## config.mk

```make
export PLATFORM = ihp-sg13g2
export DESIGN_NAME = fir_seq_ctrl_flat
export DESIGN_NICKNAME = d
export VERILOG_FILES = /design/src/rtl/fir_pkg.sv /design/src/rtl/fir_seq_ctrl_if.sv /design/src/rtl/fir_queue_ptr.sv /design/src/rtl/fir_seq_ctrl.sv /design/src/flat_wrapper.sv
export SDC_FILE = /design/constraint.sdc
export NUM_CORES = 1
export LEC_CHECK = 0
export CAP_MARGIN = 20
export CORE_MARGIN = 20
export CORE_UTILIZATION = 66
export DETAILED_ROUTE_END_ITERATION = 16
export DONT_BUFFER_PORTS = 1
export PLACE_DENSITY = 0.95
export SETUP_SLACK_MARGIN = 0.15
export SYNTH_ARGS = -nofsm -noshare
export SYNTH_HDL_FRONTEND = slang
export SYNTH_SLANG_ARGS = --single-unit
```

## constraint.sdc

```tcl
create_clock -name clk -period 2.2 [get_ports clk]
set_input_delay 0 -clock clk [delete_from_list [all_inputs] [get_ports clk]]
set_output_delay 0 -clock clk [all_outputs]
set_load 0.01 [all_outputs]
```

## src/rtl/fir_pkg.sv

```systemverilog
// Shared definitions for the FIR band sequencer, filter and coefficient ROM.
package fir_pkg;

  typedef enum logic [1:0] {
    S_IDLE  = 2'd0,
    S_RUN   = 2'd1,
    S_DRAIN = 2'd2
  } state_e;

  localparam int TAPS_DEF  = 1021;
  localparam int DEPTH_DEF = 1024;
  localparam int AW_DEF    = 10;
  localparam int DRAIN_DEF = 2;

endpackage

```

## src/rtl/fir_seq_ctrl_if.sv

```systemverilog
// Sample-strobe / queue-address / filter-control bundle of one FIR band.
interface fir_seq_ctrl_if #(
  parameter int AW = 10
);
  logic          smpl_vld;
  logic          wr_en;
  logic [AW-1:0] wr_addr;
  logic [AW-1:0] rd_addr;
  logic          sequencing;
  logic          out_vld;
  logic          busy;
  logic          full;
  logic          overrun;

  // Codec / system side: presents samples, observes status.
  modport master (
    output smpl_vld,
    input  wr_en, wr_addr, rd_addr, sequencing, out_vld, busy, full, overrun
  );

  // Sequencer side.
  modport slave (
    input  smpl_vld,
    output wr_en, wr_addr, rd_addr, sequencing, out_vld, busy, full, overrun
  );
endinterface

```

## src/rtl/fir_queue_ptr.sv

```systemverilog
// Circular sample-queue write pointer and fill tracking.
// fill_cnt saturates at TAPS; once full, the queue always holds a whole
// filter window behind the write pointer.
module fir_queue_ptr #(
  parameter int TAPS  = 1021,
  parameter int DEPTH = 1024,
  parameter int AW    = 10
) (
  input  logic          clk,
  input  logic          rst_n,
  input  logic          smpl_vld,
  output logic [AW-1:0] wr_ptr,
  output logic [AW-1:0] wr_ptr_next,
  output logic          full,
  output logic          full_next
);
  localparam int FW = $clog2(TAPS + 1);

  logic [AW-1:0] wr_ptr_r;
  logic [FW-1:0] fill_cnt_r;
  logic [FW-1:0] fill_next_s;
  logic          full_r;

  // Next write pointer and saturating fill count for this cycle's sample.
  always_comb begin
    wr_ptr_next = wr_ptr_r;
    fill_next_s = fill_cnt_r;
    if (smpl_vld) begin
      if (wr_ptr_r == AW'(DEPTH - 1)) begin
        wr_ptr_next = '0;
      end else begin
        wr_ptr_next = wr_ptr_r + AW'(1);
      end
      if (fill_cnt_r != FW'(TAPS)) begin
        fill_next_s = fill_cnt_r + FW'(1);
      end else begin
        fill_next_s = fill_cnt_r;
      end
    end else begin
      wr_ptr_next = wr_ptr_r;
      fill_next_s = fill_cnt_r;
    end
  end

  assign full_next = (fill_next_s == FW'(TAPS));

  // Pointer, fill count and sticky full flag registers.
  always_ff @(posedge clk or negedge rst_n) begin
    if (!rst_n) begin
      wr_ptr_r   <= '0;
      fill_cnt_r <= '0;
      full_r     <= 1'b0;
    end else begin
      wr_ptr_r   <= wr_ptr_next;
      fill_cnt_r <= fill_next_s;
      full_r     <= full_next;
    end
  end

  assign wr_ptr = wr_ptr_r;
  assign full   = full_r;
endmodule

```

## src/rtl/fir_seq_ctrl.sv

```systemverilog
// FIR band sequencer: walks the read address over the last TAPS samples
// once per incoming sample, then waits out the pipeline and flags out_vld.
// One sample arriving during a run is remembered (pend); a second one is
// an overrun.
module fir_seq_ctrl
  import fir_pkg::*;
#(
  parameter int TAPS  = TAPS_DEF,
  parameter int DEPTH = DEPTH_DEF,
  parameter int AW    = AW_DEF,
  parameter int DRAIN = DRAIN_DEF
) (
  input logic           clk,
  input logic           rst_n,
  fir_seq_ctrl_if.slave bus
);
  localparam int KW = (TAPS < 2) ? 1 : $clog2(TAPS);
  localparam int DW = (DRAIN < 2) ? 1 : $clog2(DRAIN);

  state_e        state_r;
  logic [KW-1:0] k_r;
  logic [DW-1:0] drain_cnt_r;
  logic [AW-1:0] rd_addr_r;
  logic          seq_r;
  logic          out_vld_r;
  logic          pend_r;
  logic          overrun_r;

  logic [AW-1:0] wr_ptr;
  logic [AW-1:0] wr_ptr_next;
  logic          full;
  logic          full_next;
  logic          busy_s;
  logic          start_s;

  fir_queue_ptr #(
    .TAPS  (TAPS),
    .DEPTH (DEPTH),
    .AW    (AW)
  ) u_queue_ptr (
    .clk         (clk),
    .rst_n       (rst_n),
    .smpl_vld    (bus.smpl_vld),
    .wr_ptr      (wr_ptr),
    .wr_ptr_next (wr_ptr_next),
    .full        (full),
    .full_next   (full_next)
  );

  assign busy_s  = (state_r != S_IDLE);
  assign start_s = (bus.smpl_vld || pend_r) && full_next;

  // Sequencer FSM with run/drain counters and all registered outputs.
  always_ff @(posedge clk or negedge rst_n) begin
    if (!rst_n) begin
      state_r     <= S_IDLE;
      k_r         <= '0;
      drain_cnt_r <= '0;
      rd_addr_r   <= '0;
      seq_r       <= 1'b0;
      out_vld_r   <= 1'b0;
      pend_r      <= 1'b0;
      overrun_r   <= 1'b0;
    end else begin
      out_vld_r <= 1'b0;
      // A sample landing mid-run is queued; a second one is lost.
      if (busy_s && bus.smpl_vld) begin
        pend_r <= 1'b1;
        if (pend_r) begin
          overrun_r <= 1'b1;
        end
      end
      case (state_r)
        S_IDLE: begin
          if (start_s) begin
            // Oldest sample of the window, counting the one written now.
            rd_addr_r <= wr_ptr_next - AW'(TAPS);
            k_r       <= '0;
            pend_r    <= 1'b0;
            seq_r     <= 1'b1;
            state_r   <= S_RUN;
          end
        end
        S_RUN: begin
          rd_addr_r <= rd_addr_r + AW'(1);
          if (k_r == KW'(TAPS - 1)) begin
            k_r         <= '0;
            seq_r       <= 1'b0;
            drain_cnt_r <= '0;
            state_r     <= S_DRAIN;
          end else begin
            k_r <= k_r + KW'(1);
          end
        end
        S_DRAIN: begin
          if (drain_cnt_r == DW'(DRAIN - 1)) begin
            out_vld_r <= 1'b1;
            state_r   <= S_IDLE;
          end else begin
            drain_cnt_r <= drain_cnt_r + DW'(1);
          end
        end
        default: begin
          seq_r   <= 1'b0;
          state_r <= S_IDLE;
        end
      endcase
    end
  end

  assign bus.wr_en      = bus.smpl_vld;
  assign bus.wr_addr    = wr_ptr;
  assign bus.rd_addr    = rd_addr_r;
  assign bus.sequencing = seq_r;
  assign bus.out_vld    = out_vld_r;
  assign bus.busy       = busy_s;
  assign bus.full       = full;
  assign bus.overrun    = overrun_r;
endmodule

```

## src/flat_wrapper.sv

```systemverilog
// flat-port wrapper written by rule: the top's interface ports become plain ports
module fir_seq_ctrl_flat import fir_pkg::*;
#(
  parameter int TAPS  = TAPS_DEF,
  parameter int DEPTH = DEPTH_DEF,
  parameter int AW    = AW_DEF,
  parameter int DRAIN = DRAIN_DEF
)
  (clk, rst_n, bus_smpl_vld, bus_wr_en, bus_wr_addr, bus_rd_addr, bus_sequencing, bus_out_vld, bus_busy, bus_full, bus_overrun);
  fir_seq_ctrl_if #(.AW(AW)) bus_i ();
  input logic clk;
  input logic rst_n;
  input wire logic [$bits(bus_i.smpl_vld)-1:0] bus_smpl_vld;
  output wire logic [$bits(bus_i.wr_en)-1:0] bus_wr_en;
  output wire logic [$bits(bus_i.wr_addr)-1:0] bus_wr_addr;
  output wire logic [$bits(bus_i.rd_addr)-1:0] bus_rd_addr;
  output wire logic [$bits(bus_i.sequencing)-1:0] bus_sequencing;
  output wire logic [$bits(bus_i.out_vld)-1:0] bus_out_vld;
  output wire logic [$bits(bus_i.busy)-1:0] bus_busy;
  output wire logic [$bits(bus_i.full)-1:0] bus_full;
  output wire logic [$bits(bus_i.overrun)-1:0] bus_overrun;
  assign bus_i.smpl_vld = bus_smpl_vld;
  assign bus_wr_en = bus_i.wr_en;
  assign bus_wr_addr = bus_i.wr_addr;
  assign bus_rd_addr = bus_i.rd_addr;
  assign bus_sequencing = bus_i.sequencing;
  assign bus_out_vld = bus_i.out_vld;
  assign bus_busy = bus_i.busy;
  assign bus_full = bus_i.full;
  assign bus_overrun = bus_i.overrun;
  fir_seq_ctrl #(.TAPS(TAPS), .DEPTH(DEPTH), .AW(AW), .DRAIN(DRAIN)) u_core (.clk(clk), .rst_n(rst_n), .bus(bus_i));
endmodule
```

; After elaboration in Yosys (flattened, before gate mapping)
; Cells that the tools add are included.
[totals]
ff_bits = 48
latch_bits = 0
mem_bits_rw = 0
rom_bits = 0
word_cells = 62
n_memories = 0
[classes]
addsub = 6
mul = 0
div = 0
order_cmp = 0
n_eq_ne = 9
shifts = 0
n_mux = 23
n_bitwise = 1
n_reduce_logical = 12
[op_table]
columns = op, n
row1 = $mux W10, 7
row2 = $add A10 B1 Y10 const B, 4
row3 = $pmux W10 S2, 2
row4 = $eq A10 B10 Y1 const B, 3
row5 = $ne A10 B10 Y1 const B, 1
row6 = $sub A10 B10 Y10 const B, 1
row7 = $mux W1, 8
row8 = $mux W2, 3
row9 = $ne A2 B1 Y1 const B, 3
row10 = $pmux W2 S3, 1
row11 = $reduce_and A2 Y1, 3
row12 = $reduce_and A3 Y1, 2
row13 = $reduce_bool A2 Y1, 3
row14 = $pmux W1 S3, 1
row15 = $eq A2 B1 Y1 const B, 1
row16 = $eq A2 B2 Y1 const B, 1
row17 = $logic_and A1 B1 Y1, 2
row18 = $logic_not A2 Y1, 1
row19 = $pmux W1 S2, 1
row20 = $add A1 B1 Y1 const B, 1
row21 = $logic_or A1 B1 Y1, 1
row22 = $not A1 Y1, 1

; Depth between registers and ports, before layout
; Gate-level depths: netlist of run 1.
[logic_depth]
depth_word = 7
depth_mapped = 7
depth_no_buf = 5

; Cells and area by module
; From an unflattened synthesis of run 1, not the netlist that was laid out.
[unflattened]
hier_cells = 239
hier_area_um2 = 4281.8
[by_module_without_submodules]
columns = module, instances, cells_per_inst, area_each_um2, seq_area_each_um2
row1 = fir_seq_ctrl, 1, 166, 2672.5, 1322.7
row2 = fir_queue_ptr, 1, 73, 1609.4, 1028.8

; Least setup slack after synthesis of run 1
; OpenSTA, ideal clock, no wires.
[synth_path]
kind = reg-to-reg
startpoint = reg u_core.u_queue_ptr.wr_ptr_r[4], in the netlist u_core.u_queue_ptr.wr_ptr[4]
endpoint = reg u_core.rd_addr_r[9], in the netlist u_core.bus.rd_addr[9]
arrival_time_ns = 0.898
path_slack_ns = 1.175
path_stages_with_launch = 6
path_cell_list = dfrbpq_1 > nand3_1 > nor4_1 > xor2_1 > a21oi_1 > o21ai_1
[synth_between]
elab_chain_cells = 6
[synth_rtl]
columns = element, line_no
row1 = "start, declared", fir_queue_ptr.sv:19  ; logic [AW-1:0] wr_ptr_r;
row2 = "start signal, assigned", fir_queue_ptr.sv:54  ; wr_ptr_r <= wr_ptr_next;
row3 = $add A10 B1 Y10 or $eq A10 B10 Y1 (tied branches), "fir_queue_ptr.sv:32, fir_queue_ptr.sv:29"
row4 = $mux W10, fir_queue_ptr.sv:29  ; if (wr_ptr_r == AW'(DEPTH - 1)) begin
row5 = $mux W10 *, fir_queue_ptr.sv:28  ; if (smpl_vld) begin
row6 = $sub A10 B10 Y10 *, fir_seq_ctrl.sv:77  ; rd_addr_r <= wr_ptr_next - AW'(TAPS);
row7 = $mux W10 *, fir_seq_ctrl.sv:75  ; if (start_s) begin
row8 = $pmux W10 S2 *, fir_seq_ctrl.sv:73  ; case (state_r)
row9 = "end signal, assigned", fir_seq_ctrl.sv:77
row10 = "end signal, assigned", fir_seq_ctrl.sv:85  ; rd_addr_r <= rd_addr_r + AW'(1);
row11 = "end, declared", fir_seq_ctrl.sv:23  ; logic [AW-1:0] rd_addr_r;
; Mark *: on every way between the ends. The rest lies on a longest branch, timed or not. The select of a mux whose other input is x is not followed.
; A chain may end at the register's enable or synchronous reset.

; Worst setup path after layout of run 1
[layout_path]
startpoint = reg u_core.u_queue_ptr.fill_cnt_r[6]
endpoint = reg u_core.rd_addr_r[3], in the netlist u_core.bus.rd_addr[3]
[layout_between]
elab_chain_cells = 7
[layout_rtl]
columns = element, line_no
row1 = "start, declared", fir_queue_ptr.sv:20  ; logic [FW-1:0] fill_cnt_r;
row2 = "start signal, assigned", fir_queue_ptr.sv:55  ; fill_cnt_r <= fill_next_s;
row3 = $add A10 B1 Y10 or $ne A10 B10 Y1 (tied branches), "fir_queue_ptr.sv:35, fir_queue_ptr.sv:34"
row4 = $mux W10, fir_queue_ptr.sv:34  ; if (fill_cnt_r != FW'(TAPS)) begin
row5 = $mux W10 *, fir_queue_ptr.sv:28
row6 = $eq A10 B10 Y1 *, fir_queue_ptr.sv:45  ; assign full_next = (fill_next_s == FW'(TAPS));
row7 = $logic_and A1 B1 Y1 *, fir_seq_ctrl.sv:51  ; assign start_s = (bus.smpl_vld || pend_r) && full_next;
row8 = $ne A2 B1 Y1 (no source line) *, n/a
row9 = $reduce_and A2 Y1 (no source line) *, n/a
; Mark *: on every way between the ends. The rest lies on a longest branch, timed or not.

==> key figures, run 1 <==
STA
  • Max-fanout violation count: 0
  • Final period utilization: between 50% and 60%
  • Max-slew headroom: between 80% and 90%
  • RSZ-0062 raised after global routing: no
  • Pins Over Slew Limit: 0
  • Final setup fails: 0
  • Clk_skew: between 8 and 9 ps
  • Final worst path period need: 1270 ps
  • Final hold vios: 0
  • Fmax: 790 MHz
  • Fin Setup TNS: 0 ps
  • Measured slew at the worst slew-check pin: 257 ps

Logic synthesis
  • Mapped Nets: approximately 260
  • Post-Syn Area: 4410 sq um
  • Syn Inst Count: 256
  • Warnings, synthesis: 1
  • Synth cell types: 32
  • Flops & latches, synth: 48
  • Seq/Total Area, Yosys: a little over half
  • Post-Synthesis Mean Instance Area: 17.2 sq um

Floorplanning
  • Initial Util: about 70%
  • Die height: approximately 120 um
  • Core Box Area: 6130 sq um
  • Die Area: roughly 15000 sq um
  • Tapcell count: 0
  • Row Count: 20
  • IO Pins: 29
  • Die width: 122 um

Clock tree
  • TritonCTS Buffers: 9
  • Root Driver: buf_4
  • Clock-pin slew of the registers on the worst-case setup and hold paths: roughly 50 ps
  • H-Tree Level Count: 3
  • CTS tree: done
  • Clock buffer depth: 2
  • Clock sink count: between 40 and 50
  • Setup bufs post-CTS: 0
  • Worst-Skew Late Latency: 230 ps

Placement
  • IO buf count: 0
  • Area post-placement: ~4400 sq um
  • Final Wtd Congestion: between 0.5 and 0.6
  • Detail Placement HPWL: ~5000 um

Cells and area
  • Most frequent cells in the layout: 48 x dfrbpq_1, 27 x nand2_1, 18 x o21ai_1
  • Seq. cell area: 2350 sq um
  • Nets: 278
  • Post-route cell area: roughly 4600 sq um
  • Synth-to-layout area growth: 3.99%
  • Final Util: between 70% and 80%
  • Most common cell after layout, fill and taps aside: dfrbpq_1
  • Layout fillers: around 260
  • Antenna diode count: 0
  • Multi-input gate area: 1880 sq um
  • Share of layout cells above drive strength 1: between 5 and 6%

Flow run
  • Maxcap violations: 0

GRT
  • GRT overflow: 0
  • Vias in the first global route: roughly 1700
  • Pin count of the biggest net entering global routing: between 40 and 50
  • First-pass GRT wire length: around 11000 um
  • Antenna violations before repair: 0
  • Total track usage: 7.07%

Power and ir drop
  • Ratio of total power to cell area: ~420 nW/um^2
  • Leak: around 120 nW
  • Worst VDD drop: between 3 and 4 mV

Status
  • Status: complete, no violations

Worst hold path
  • Hold Crit Class: primary input to output pin
  • Worst hold start: bus_smpl_vld

Routing
  • Routed wire length: roughly 7300 um
  • 1st-iter DRT viols: ~140
  • Pre-antenna DRT Iters: 4
  • Via/cell ratio: just under 7
  • Vias: 1900
  • Antenna Nets Post-Route: 0
  • Drt drc: 0
  • Routed wire per std cell: roughly 27 um

Setup path
  • CP Data Arrival Time: between 1000 and 1500 ps
  • Max Fanout on Critical Path: 8
  • Launch point of the worst path: u_core.u_queue_ptr.fill_cnt_r[6]$_DFF_PN0_
  • Setup crit start kind: flop
  • Kind of critical path: flop to flop
  • R2R Path Start: u_core.u_queue_ptr.fill_cnt_r[6]$_DFF_PN0_
  • Setup crit end kind: flop
  • CP required: 2310 ps
[kinds of logic (layout without fill, tap and decap cells)]
group	after synthesis	in the layout	share of synthesized area, %
and+or+nand+nor	106	106	21.6
AOI/OAI and AO/OA	49	49	11.4
DFF	48	48	53.3
xor gates and xnor gates	27	27	8.89
buffers and inverters	24	41	3.99
muxes	2	2	0.823
[per-stage QoR]
stage / std cells / total power, mW / setup slack [ps] / hold slack (ps)
4_1_cts: 264 / 1.92 / 782 / 0.108
2_1_floorplan: 256 / 1.53 / 1170 / 66.9
5_1_grt: 273 / 2.00 / 842 / 0.392
6_report: 273 / 1.92 / 934 / 0.0170
3_3_place_gp: 253 / 1.57 / 979 / 0.123
3_5_place_dp: 253 / 1.59 / 963 / 0.124
[layout make-up]
cell class	count	area share, %
sequential	48	51.3
multi-input combinational	184	41.1
timing repair buffer	16	2.93
clock buffer	9	2.85
inverter	16	1.90
[final timing paths]
kind / endpoint / slack (ps) / cells past startpoint
min: bus_wr_en / 0.02 / 0
max reg2reg: u_core.bus.rd_addr[3]$_DFFE_PN0P_ / 930 / 6
min reg2reg: u_core.u_queue_ptr.fill_cnt_r[9]$_DFF_PN0_ / 280 / 1
max in group asynchronous: u_core.u_queue_ptr.wr_ptr[6]$_DFF_PN0_ / 1240 / 4
min in group asynchronous: u_core.k_r[9]$_DFFE_PN0P_ / 390 / 2
max: u_core.bus.rd_addr[3]$_DFFE_PN0P_ / 930 / 6
[sequential cells by signal, indices dropped and copies added, names as in the netlist]
signal / count
u_core.k_r: 10
u_core.u_queue_ptr.fill_cnt_r: 10
u_core.u_queue_ptr.wr_ptr: 10
u_core.bus.overrun: 1
u_core.drain_cnt_r: 1
u_core.u_queue_ptr.full: 1
u_core.state_r: 2
u_core.bus.sequencing: 1
u_core.bus.rd_addr: 10
u_core.bus.out_vld: 1
u_core.pend_r: 1
[power breakdown]
| group | switching, mW | internal, mW | total (mW) |
|---|---|---|---|
| Combinational | 0.0949 | 0.0888 | 0.184 |
| Sequential | 0.127 | 1.29 | 1.41 |
| Clock | 0.179 | 0.150 | 0.329 |
[critical path, cell delays in order (launching register included)]
cell	delay, ps
dfrbpq_1	220
nand3_1	130
nor3_2	210
nand3_1	230
buf_1	190
o21ai_1	120
a21oi_1	40
[timing repair]
item                      4_1_cts  5_1_grt
hold buffers                    2        0
hold endpoints to repair       59        0
gates resized for setup         0        0
[layer usage]
layer | global-route usage [%] | routed length [um] | share of wire (%)
Metal5 | 0 | 0 | 0
Metal4 | 0.0653 | 472 | 6.5
Metal2 | 18.4 | 3630 | 50
Metal3 | 10.8 | 3210 | 44
[cell usage after synthesis]
master | count | area share [%]
nand2b_1 | 4 | 0.82
a21oi_1 | 12 | 2.5
dfrbpq_1 | 48 | 53
nor3_1 | 17 | 3.5
nor2b_1 | 2 | 0.41
or3_1 | 1 | 0.29
buf_2 | 4 | 0.82
inv_1 | 16 | 2.0
a221oi_1 | 2 | 0.66
and3_1 | 1 | 0.29
buf_4 | 1 | 0.33
a21o_1 | 8 | 2.3
xnor2_1 | 15 | 4.9
o21ai_1 | 18 | 3.7
and2_1 | 2 | 0.41
nand3b_1 | 2 | 0.58
a22oi_1 | 8 | 2.0
mux2_1 | 2 | 0.82
nor4_2 | 1 | 0.49
buf_8 | 1 | 0.53
nand2b_2 | 1 | 0.33
xor2_1 | 12 | 3.9
nor3_2 | 2 | 0.74
nor4_1 | 2 | 0.49
nand2_1 | 27 | 4.4
nor2_2 | 2 | 0.49
or2_1 | 3 | 0.62
nor2_1 | 16 | 2.6
a21oi_2 | 1 | 0.33
nand3_1 | 16 | 3.3
nand4_1 | 7 | 1.7
buf_1 | 2 | 0.33
Note: power is estimated with default switching activity, not from simulation.
==> run 2, diff against run 1 <==
--- a/config.mk
+++ b/config.mk
@@ -7,10 +7,10 @@
 export LEC_CHECK = 0
 export CAP_MARGIN = 20
 export CORE_MARGIN = 20
-export CORE_UTILIZATION = 66
+export CORE_UTILIZATION = 61
 export DETAILED_ROUTE_END_ITERATION = 16
 export DONT_BUFFER_PORTS = 1
-export PLACE_DENSITY = 0.95
+export PLACE_DENSITY = 0.9
 export SETUP_SLACK_MARGIN = 0.15
 export SYNTH_ARGS = -nofsm -noshare
 export SYNTH_HDL_FRONTEND = slang
==> constraint.sdc (replaced) <==
create_clock -name clk -period 1.2 [get_ports clk]
set_input_delay 0 -clock clk [delete_from_list [all_inputs] [get_ports clk]]
set_output_delay 0 -clock clk [all_outputs]
set_load 0.01 [all_outputs]
==> key figures, run 2 (synthesis gave the netlist of run 1 again) <==
Routing
  • Routed wire per std cell: 26.4 um (-1.4%)
  • Routed wire length: 8610 um (+18%)
  • Pre-antenna DRT Iters: 4 (unchanged)
  • Via/cell ratio: 6.82 (-2.1%)
  • Vias: 2222 (+17%)
  • 1st-iter DRT viols: 152 (+7.0%)
  • Antenna Nets Post-Route: 0 (unchanged)
  • Drt drc: 0 (unchanged)

STA
  • Max-slew headroom: 91.9% (+2.2 points)
  • Pins Over Slew Limit: 0 (unchanged)
  • Clk_skew: 7.68 ps (-0.702 ps)
  • RSZ-0062 raised after global routing: yes
  • Post-route setup slack: 71.8 ps (-862 ps)
  • Max-fanout violation count: 1 (+1)
  • Fin Hold WS: 0.0179 ps (+0.000932 ps)
  • Final period utilization: 94.0% (+36 points)
  • Final worst path period need: 1130 ps (-138 ps)
  • Measured slew at the worst slew-check pin: 203 ps (-53.9 ps)
  • Final setup fails: 0 (unchanged)
  • Fmax: 886 MHz (+12%)
  • Final hold vios: 0 (unchanged)

Floorplanning
  • Row Count: 21 (+5.0%)
  • Initial Util: 65.8% (-6.1 points)
  • Tapcell count: 0 (unchanged)
  • Die width: 125 um (+2.7%)
  • Die Area: 15600 sq um (+5.5%)
  • Core Box Area: 6710 sq um (+9.3%)
  • IO Pins: 29 (unchanged)
  • Die height: 125 um (+2.7%)

Clock tree
  • Worst-Skew Late Latency: 230 ps (about the same)
  • Clock buffer depth: 2 (unchanged)
  • Root Driver: buf_4
  • H-Tree Level Count: 3 (unchanged)
  • TritonCTS Buffers: 9 (unchanged)
  • Clock sink count: 48 (unchanged)
  • Clock-pin slew of the registers on the worst-case setup and hold paths: 50 ps (about the same)
  • CTS tree: done

Setup path
  • Setup crit end kind: flop
  • Setup crit start kind: flop
  • CP required: 1320 ps (-990 ps)
  • Max Fanout on Critical Path: 6 (-2)
  • Kind of critical path: flop to flop
  • Worst-path cell chain: nand3_1 > nor3_2 > nand3_1 > buf_2 > a22oi_1 > a21oi_1
  • Max stage delay on crit path: 200 ps (-30 ps)
  • Slowest stage cell, crit path: dfrbpq_2
  • Critical path's most frequent cell: nand3_1
  • CP Data Arrival Time: 1250 ps (-130 ps)

Cells and area
  • Final Util: 77.0% (+2.2 points)
  • Nets: 331 (+19%)
  • Share of layout cells above drive strength 1: 18.1% (+12 points)
  • Non-filler cells, final: 326 (+19%)
  • Most frequent cells in the layout: 55 x buf_1, 30 x dfrbpq_1, 23 x nand2_1
  • Antenna diode count: 0 (unchanged)
  • Synth-to-layout area growth: 17.1%
  • Most common cell after layout, fill and taps aside: buf_1

GRT
  • Antenna violations before repair: 0 (unchanged)
  • Total track usage: 7.10% (+0.026 points)
  • Vias in the first global route: 1958 (+13%)
  • Pin count of the biggest net entering global routing: 49 (unchanged)
  • GRT overflow: 0 (unchanged)
  • First-pass GRT wire length: 12300 um (+9.3%)

Power and ir drop
  • Ratio of total power to cell area: 707 nW/um^2 (+68%)
  • Leak: 134 nW (+11%)
  • Worst VDD drop: 7.23 mV (+87%)

Placement
  • Detail Placement HPWL: 5400 um (+8.5%)
  • Final Wtd Congestion: 0.500 (-3.1%)
  • IO buf count: 0 (unchanged)
  • Worst slack, placed: -37.5 ps (-1000 ps)
  • Inst Count DP: 270 (+6.7%)

Flow run
  • Maxcap violations: 0 (unchanged)

Worst hold path
  • Hold Crit Class: primary input to output pin

Status
  • Failing checks: max-fanout violations
  • Status: finished with violations
-- run 2: per-stage QoR --
stage	cell area (sq um)	TNS, ps	power [mW]
after global routing	5160	-7.49	3.79
final	5160	0	3.65
after CTS	4820	0	3.57
after floorplan	4410	0	2.80
after global placement	4480	0	2.92
after detailed placement	4480	-81.8	2.94
-- run 2: critical path: cells and delay by family, from the launching register on --
family / cells / cell delay [ps]
AO/OA/AOI/OAI: 2 / 150
buffers and inverters: 1 / 160
flip-flops: 1 / 200
AND/OR/NAND/NOR: 3 / 510
-- run 2: worst paths after layout --
kind / from / to / slack (ps) / cells past startpoint
min in group asynchronous: rst_n / u_core.u_queue_ptr.wr_ptr[7]$_DFF_PN0_ / 440 / 2
worst max-delay path: u_core.u_queue_ptr.fill_cnt_r[8]$_DFF_PN0_ / u_core.bus.rd_addr[8]$_DFFE_PN0P_ / 70 / 6
worst min register to register: u_core.u_queue_ptr.fill_cnt_r[9]$_DFF_PN0_ / u_core.u_queue_ptr.fill_cnt_r[9]$_DFF_PN0_ / 280 / 1
max in group asynchronous: rst_n / u_core.pend_r$_DFF_PN0_ / 720 / 2
worst max register to register: u_core.u_queue_ptr.fill_cnt_r[8]$_DFF_PN0_ / u_core.bus.rd_addr[8]$_DFFE_PN0P_ / 70 / 6
worst min-delay path: bus_smpl_vld / bus_wr_en / 0.02 / 0
-- run 2: power breakdown --
part	switching [mW]	internal, mW	total [mW]
Sequential	0.163	2.38	2.55
Clock	0.333	0.276	0.609
Combinational	0.268	0.228	0.496
-- run 2: metal layers --
layer / routed length (um) / share of wire [%] / vias to the layer above / track usage (%)
Metal3: 3420 / 40 / 121 / 10.8
Metal4: 705 / 8.2 / 0 / 0.480
Metal5: 0 / 0 / - / 0
Metal2: 4490 / 52 / 1036 / 18.1
Metal1: - / - / 1065 / -
-- run 2: repair_timing --
action                     CTS  global route
setup endpoints to repair   26            29
pin swaps                   12            14
hold buffers                 1             2
resized for setup           16            23
setup buffers               18            26
cloned                       0             0
hold endpoints to repair    59            48
-- run 2: cell type report --
type | instances | area, sq um
Clock buffer | 9 | 131
Timing Repair Buffer | 69 | 624
Inverter | 16 | 87.1
Multi-Input combinational cell | 184 | 1940
Sequential cell | 48 | 2380
Fill cell | 255 | 1540
==> run 3, diff against run 2 <==
--- a/config.mk
+++ b/config.mk
@@ -10,8 +10,10 @@
 export CORE_UTILIZATION = 61
 export DETAILED_ROUTE_END_ITERATION = 16
 export DONT_BUFFER_PORTS = 1
-export PLACE_DENSITY = 0.9
+export PLACE_DENSITY = 0.91
+export REMOVE_ABC_BUFFERS = 1
 export SETUP_SLACK_MARGIN = 0.15
 export SYNTH_ARGS = -nofsm -noshare
 export SYNTH_HDL_FRONTEND = slang
+export SYNTH_HIERARCHICAL = 1
 export SYNTH_SLANG_ARGS = --single-unit
==> key figures, run 3 <==
Setup path
  • Max Fanout on Critical Path: 4 (-2)
  • CP Data Arrival Time: 1930 ps (+680 ps)
  • CP required: 1310 ps (about the same)
  • Setup crit start kind: flop
  • Setup crit end kind: flop
  • Kind of critical path: flop to flop
  • R2R Path Start: u_core/u_queue_ptr/fill_cnt_r[0]$_DFF_PN0_
  • Launch point of the worst path: u_core/u_queue_ptr/fill_cnt_r[0]$_DFF_PN0_

Power and ir drop
  • Final Power: 3.94 mW (+8.0%)
  • Leak: 120 nW (-11%)
  • Ratio of total power to cell area: 738 nW/um^2 (+4.4%)
  • Worst VDD drop: 6.79 mV (-6.0%)

STA
  • Max-slew headroom: 89.6% (-2.3 points)
  • Fmax: 550 MHz (-38%)
  • Final hold vios: 0 (unchanged)
  • Post-route setup slack: -619 ps (-691 ps)
  • Measured slew at the worst slew-check pin: 260 ps (+57.0 ps)
  • Pins Over Slew Limit: 0 (unchanged)
  • Final period utilization: 152% (+58 points)
  • Final setup fails: 26 (+26)
  • RSZ-0062 raised after global routing: yes
  • Clk_skew: 6.84 ps (-0.838 ps)
  • Max-fanout violation count: 0 (-1)
  • Final worst path period need: 1820 ps (+691 ps)

Floorplanning
  • Die height: 124 um (-1.0%)
  • Tapcell count: 0 (unchanged)
  • Row Count: 21 (unchanged)
  • Initial Util: 64.6% (-1.2 points)
  • Core Box Area: 6630 sq um (-1.1%)
  • IO Pins: 29 (unchanged)
  • Die width: 124 um (-1.0%)
  • Die Area: 15300 sq um (-2.0%)

Cells and area
  • Antenna diode count: 0 (unchanged)
  • Most common cell after layout, fill and taps aside: buf_1
  • Synth-to-layout area growth: 24.7%
  • Final Util: 80.5% (+3.5 points)
  • Nets: 351 (+6.0%)
  • Most frequent cells in the layout: 76 x buf_1, 46 x dfrbpq_1, 22 x nor2_1
  • Non-filler cells, final: 346 (+6.1%)
  • Share of layout cells above drive strength 1: 19.1% (+0.98 points)

GRT
  • Pin count of the biggest net entering global routing: 49 (unchanged)
  • GRT overflow: 0 (unchanged)
  • First-pass GRT wire length: 13800 um (+12%)
  • Antenna violations before repair: 0 (unchanged)
  • Total track usage: 7.88% (+0.78 points)
  • Vias in the first global route: 2112 (+7.9%)

Logic synthesis
  • Share of the synthesized area in the top cell type: 54.9% (+1.6 points)
  • Post-Synthesis Mean Instance Area: 17.9 sq um (+4.0%)
  • Seq/Total Area, Yosys: 54.9% (+1.6 points)
  • Warnings, synthesis: 5 (+4)
  • Top post-synthesis cells by area: dfrbpq_1 55%, xnor2_1 5.4%, xor2_1 5.4%
  • Syn Inst Count: 239 (-6.6%)
  • Most area-hungry cell type in the Yosys netlist: dfrbpq_1
  • Synth top cells by count: 48 x dfrbpq_1, 26 x nor2_1, 19 x nand2_1, 16 x xnor2_1, 16 x xor2_1
  • Flops & latches, synth: 48 (unchanged)
  • Cell with the most instances after synthesis: dfrbpq_1
  • Top_reg_cell synth: dfrbpq_1
  • Synth cell types: 31 (-3.1%)
  • Post-Syn Area: 4280 sq um (-2.9%)

Worst hold path
  • Hold Crit Class: primary input to output pin
  • Worst hold start: bus_smpl_vld

Routing
  • Antenna Nets Post-Route: 0 (unchanged)
  • Metal2 wire length: 4890 um (+9.0%)
  • Routed wire per std cell: 25.3 um (-4.0%)
  • WL Metal4: 412 um (-42%)
  • 1st-iter DRT viols: 107 (-30%)
  • Vias: 2194 (-1.3%)
  • Routed wl Metal3: 3470 um (+1.5%)
  • Pre-antenna DRT Iters: 4 (unchanged)
  • Via/cell ratio: 6.34 (-7.0%)
  • Routed wire length: 8770 um (+1.9%)
  • Drt drc: 0 (unchanged)

Clock tree
  • Clock-pin slew of the registers on the worst-case setup and hold paths: 40 ps (about the same)
  • TritonCTS Buffers: 9 (unchanged)
  • Worst-Skew Late Latency: 230 ps (about the same)
  • Clock buffer depth: 2 (unchanged)
  • CTS tree: done
  • Root Driver: buf_4
  • Clock sink count: 48 (unchanged)
  • H-Tree Level Count: 3 (unchanged)

Placement
  • Final Wtd Congestion: 0.506 (+1.1%)
  • Worst slack, placed: -658 ps (-620 ps)
  • IO buf count: 0 (unchanged)
  • Inst Count DP: 304 (+13%)
  • Detail Placement HPWL: 5540 um (+2.5%)

Status
  • Status: finished with violations
  • Failing checks: negative setup slack

Flow run
  • Maxcap violations: 0 (unchanged)
run 3: cell types whose count changed in the layout (fill, tap and decap cells not counted), sizes merged, moves of 3 or more:
cell and change:
nand4 +4, xor2 +4, a21o -3, a21oi -3, nand2 -6, nor2 +11, inv -4, a22oi -4
and4 +6, nor3 -14, o21ai -3, nor4 -3, buf +35
run 3: cells by family (layout without fill, tap and decap cells):
logic type      Yosys count  after routing  synth area share [%]
xor+xnor                 32             32                  10.8
flops                    48             48                  54.9
compound gates           37             37                  8.94
buf+inv                  18            125                  3.01
simple gates            104            104                  22.3
run 3: per-stage QoR:
step / hold slack (ps) / cell area (sq um) / TNS (ps)
2_1_floorplan: 0 / 4220 / -9900
5_1_grt: 0.545 / 5340 / -15420
3_5_place_dp: 0.110 / 4760 / -11540
4_1_cts: 0.134 / 5200 / -22030
3_3_place_gp: 0.102 / 4760 / -9730
6_report: 0.0249 / 5340 / -12680
run 3: worst paths after layout:
check                                                              to  cells past startpoint  slack [ps]
hold / removal                                              bus_wr_en                      0        0.02
hold reg to reg                          u_core/bus.out_vld$_DFF_PN0_                      2         330
max in group asynchronous      u_core/u_queue_ptr/wr_ptr[2]$_DFF_PN0_                      3         440
setup reg to reg           u_core/u_queue_ptr/fill_cnt_r[9]$_DFF_PN0_                     18        -620
setup / recovery           u_core/u_queue_ptr/fill_cnt_r[9]$_DFF_PN0_                     18        -620
min in group asynchronous                   u_core/k_r[7]$_DFFE_PN0P_                      2         430
run 3: where the power goes:
group | total [mW] | internal [mW] | switching, mW
sequential | 2.45 | 2.38 | 0.0709
combinational | 0.893 | 0.382 | 0.511
clock | 0.600 | 0.275 | 0.324
run 3: critical path: stages (launching register included):
cell      delay (ps)
dfrbpq_1         180
and4_2           210
nand3_1          130
buf_2            110
buf_1             60
buf_1             60
buf_1             60
buf_2             70
buf_2             70
buf_2             80
buf_2             80
buf_2             70
buf_1             70
buf_2             80
buf_1             70
buf_1             70
buf_2             90
nor2_2            50
xor2_1            90
run 3: timing repair:
| action | CTS | global route |
|---|---|---|
| pin swaps | 23 | 10 |
| hold endpoints to repair | 53 | 0 |
| resized for setup | 25 | 19 |
| setup endpoints to repair | 26 | 32 |
| hold buffers | 2 | 0 |
| setup buffers | 18 | 5 |
run 3: area by class of cell:
type,instances,area [sq um]
fill,242,1290
timing repair buffer,104,905
clock buffer,9,131
sequential,48,2360
multi-input combinational,173,1880
inverter,12,65.3
run 3: per-layer routing:
| layer | GRT usage [%] | part of all wire (%) |
|---|---|---|
| Metal4 | 0.274 | 4.7 |
| Metal2 | 21.9 | 56 |
| Metal3 | 10.8 | 40 |
| Metal5 | 0 | 0 |
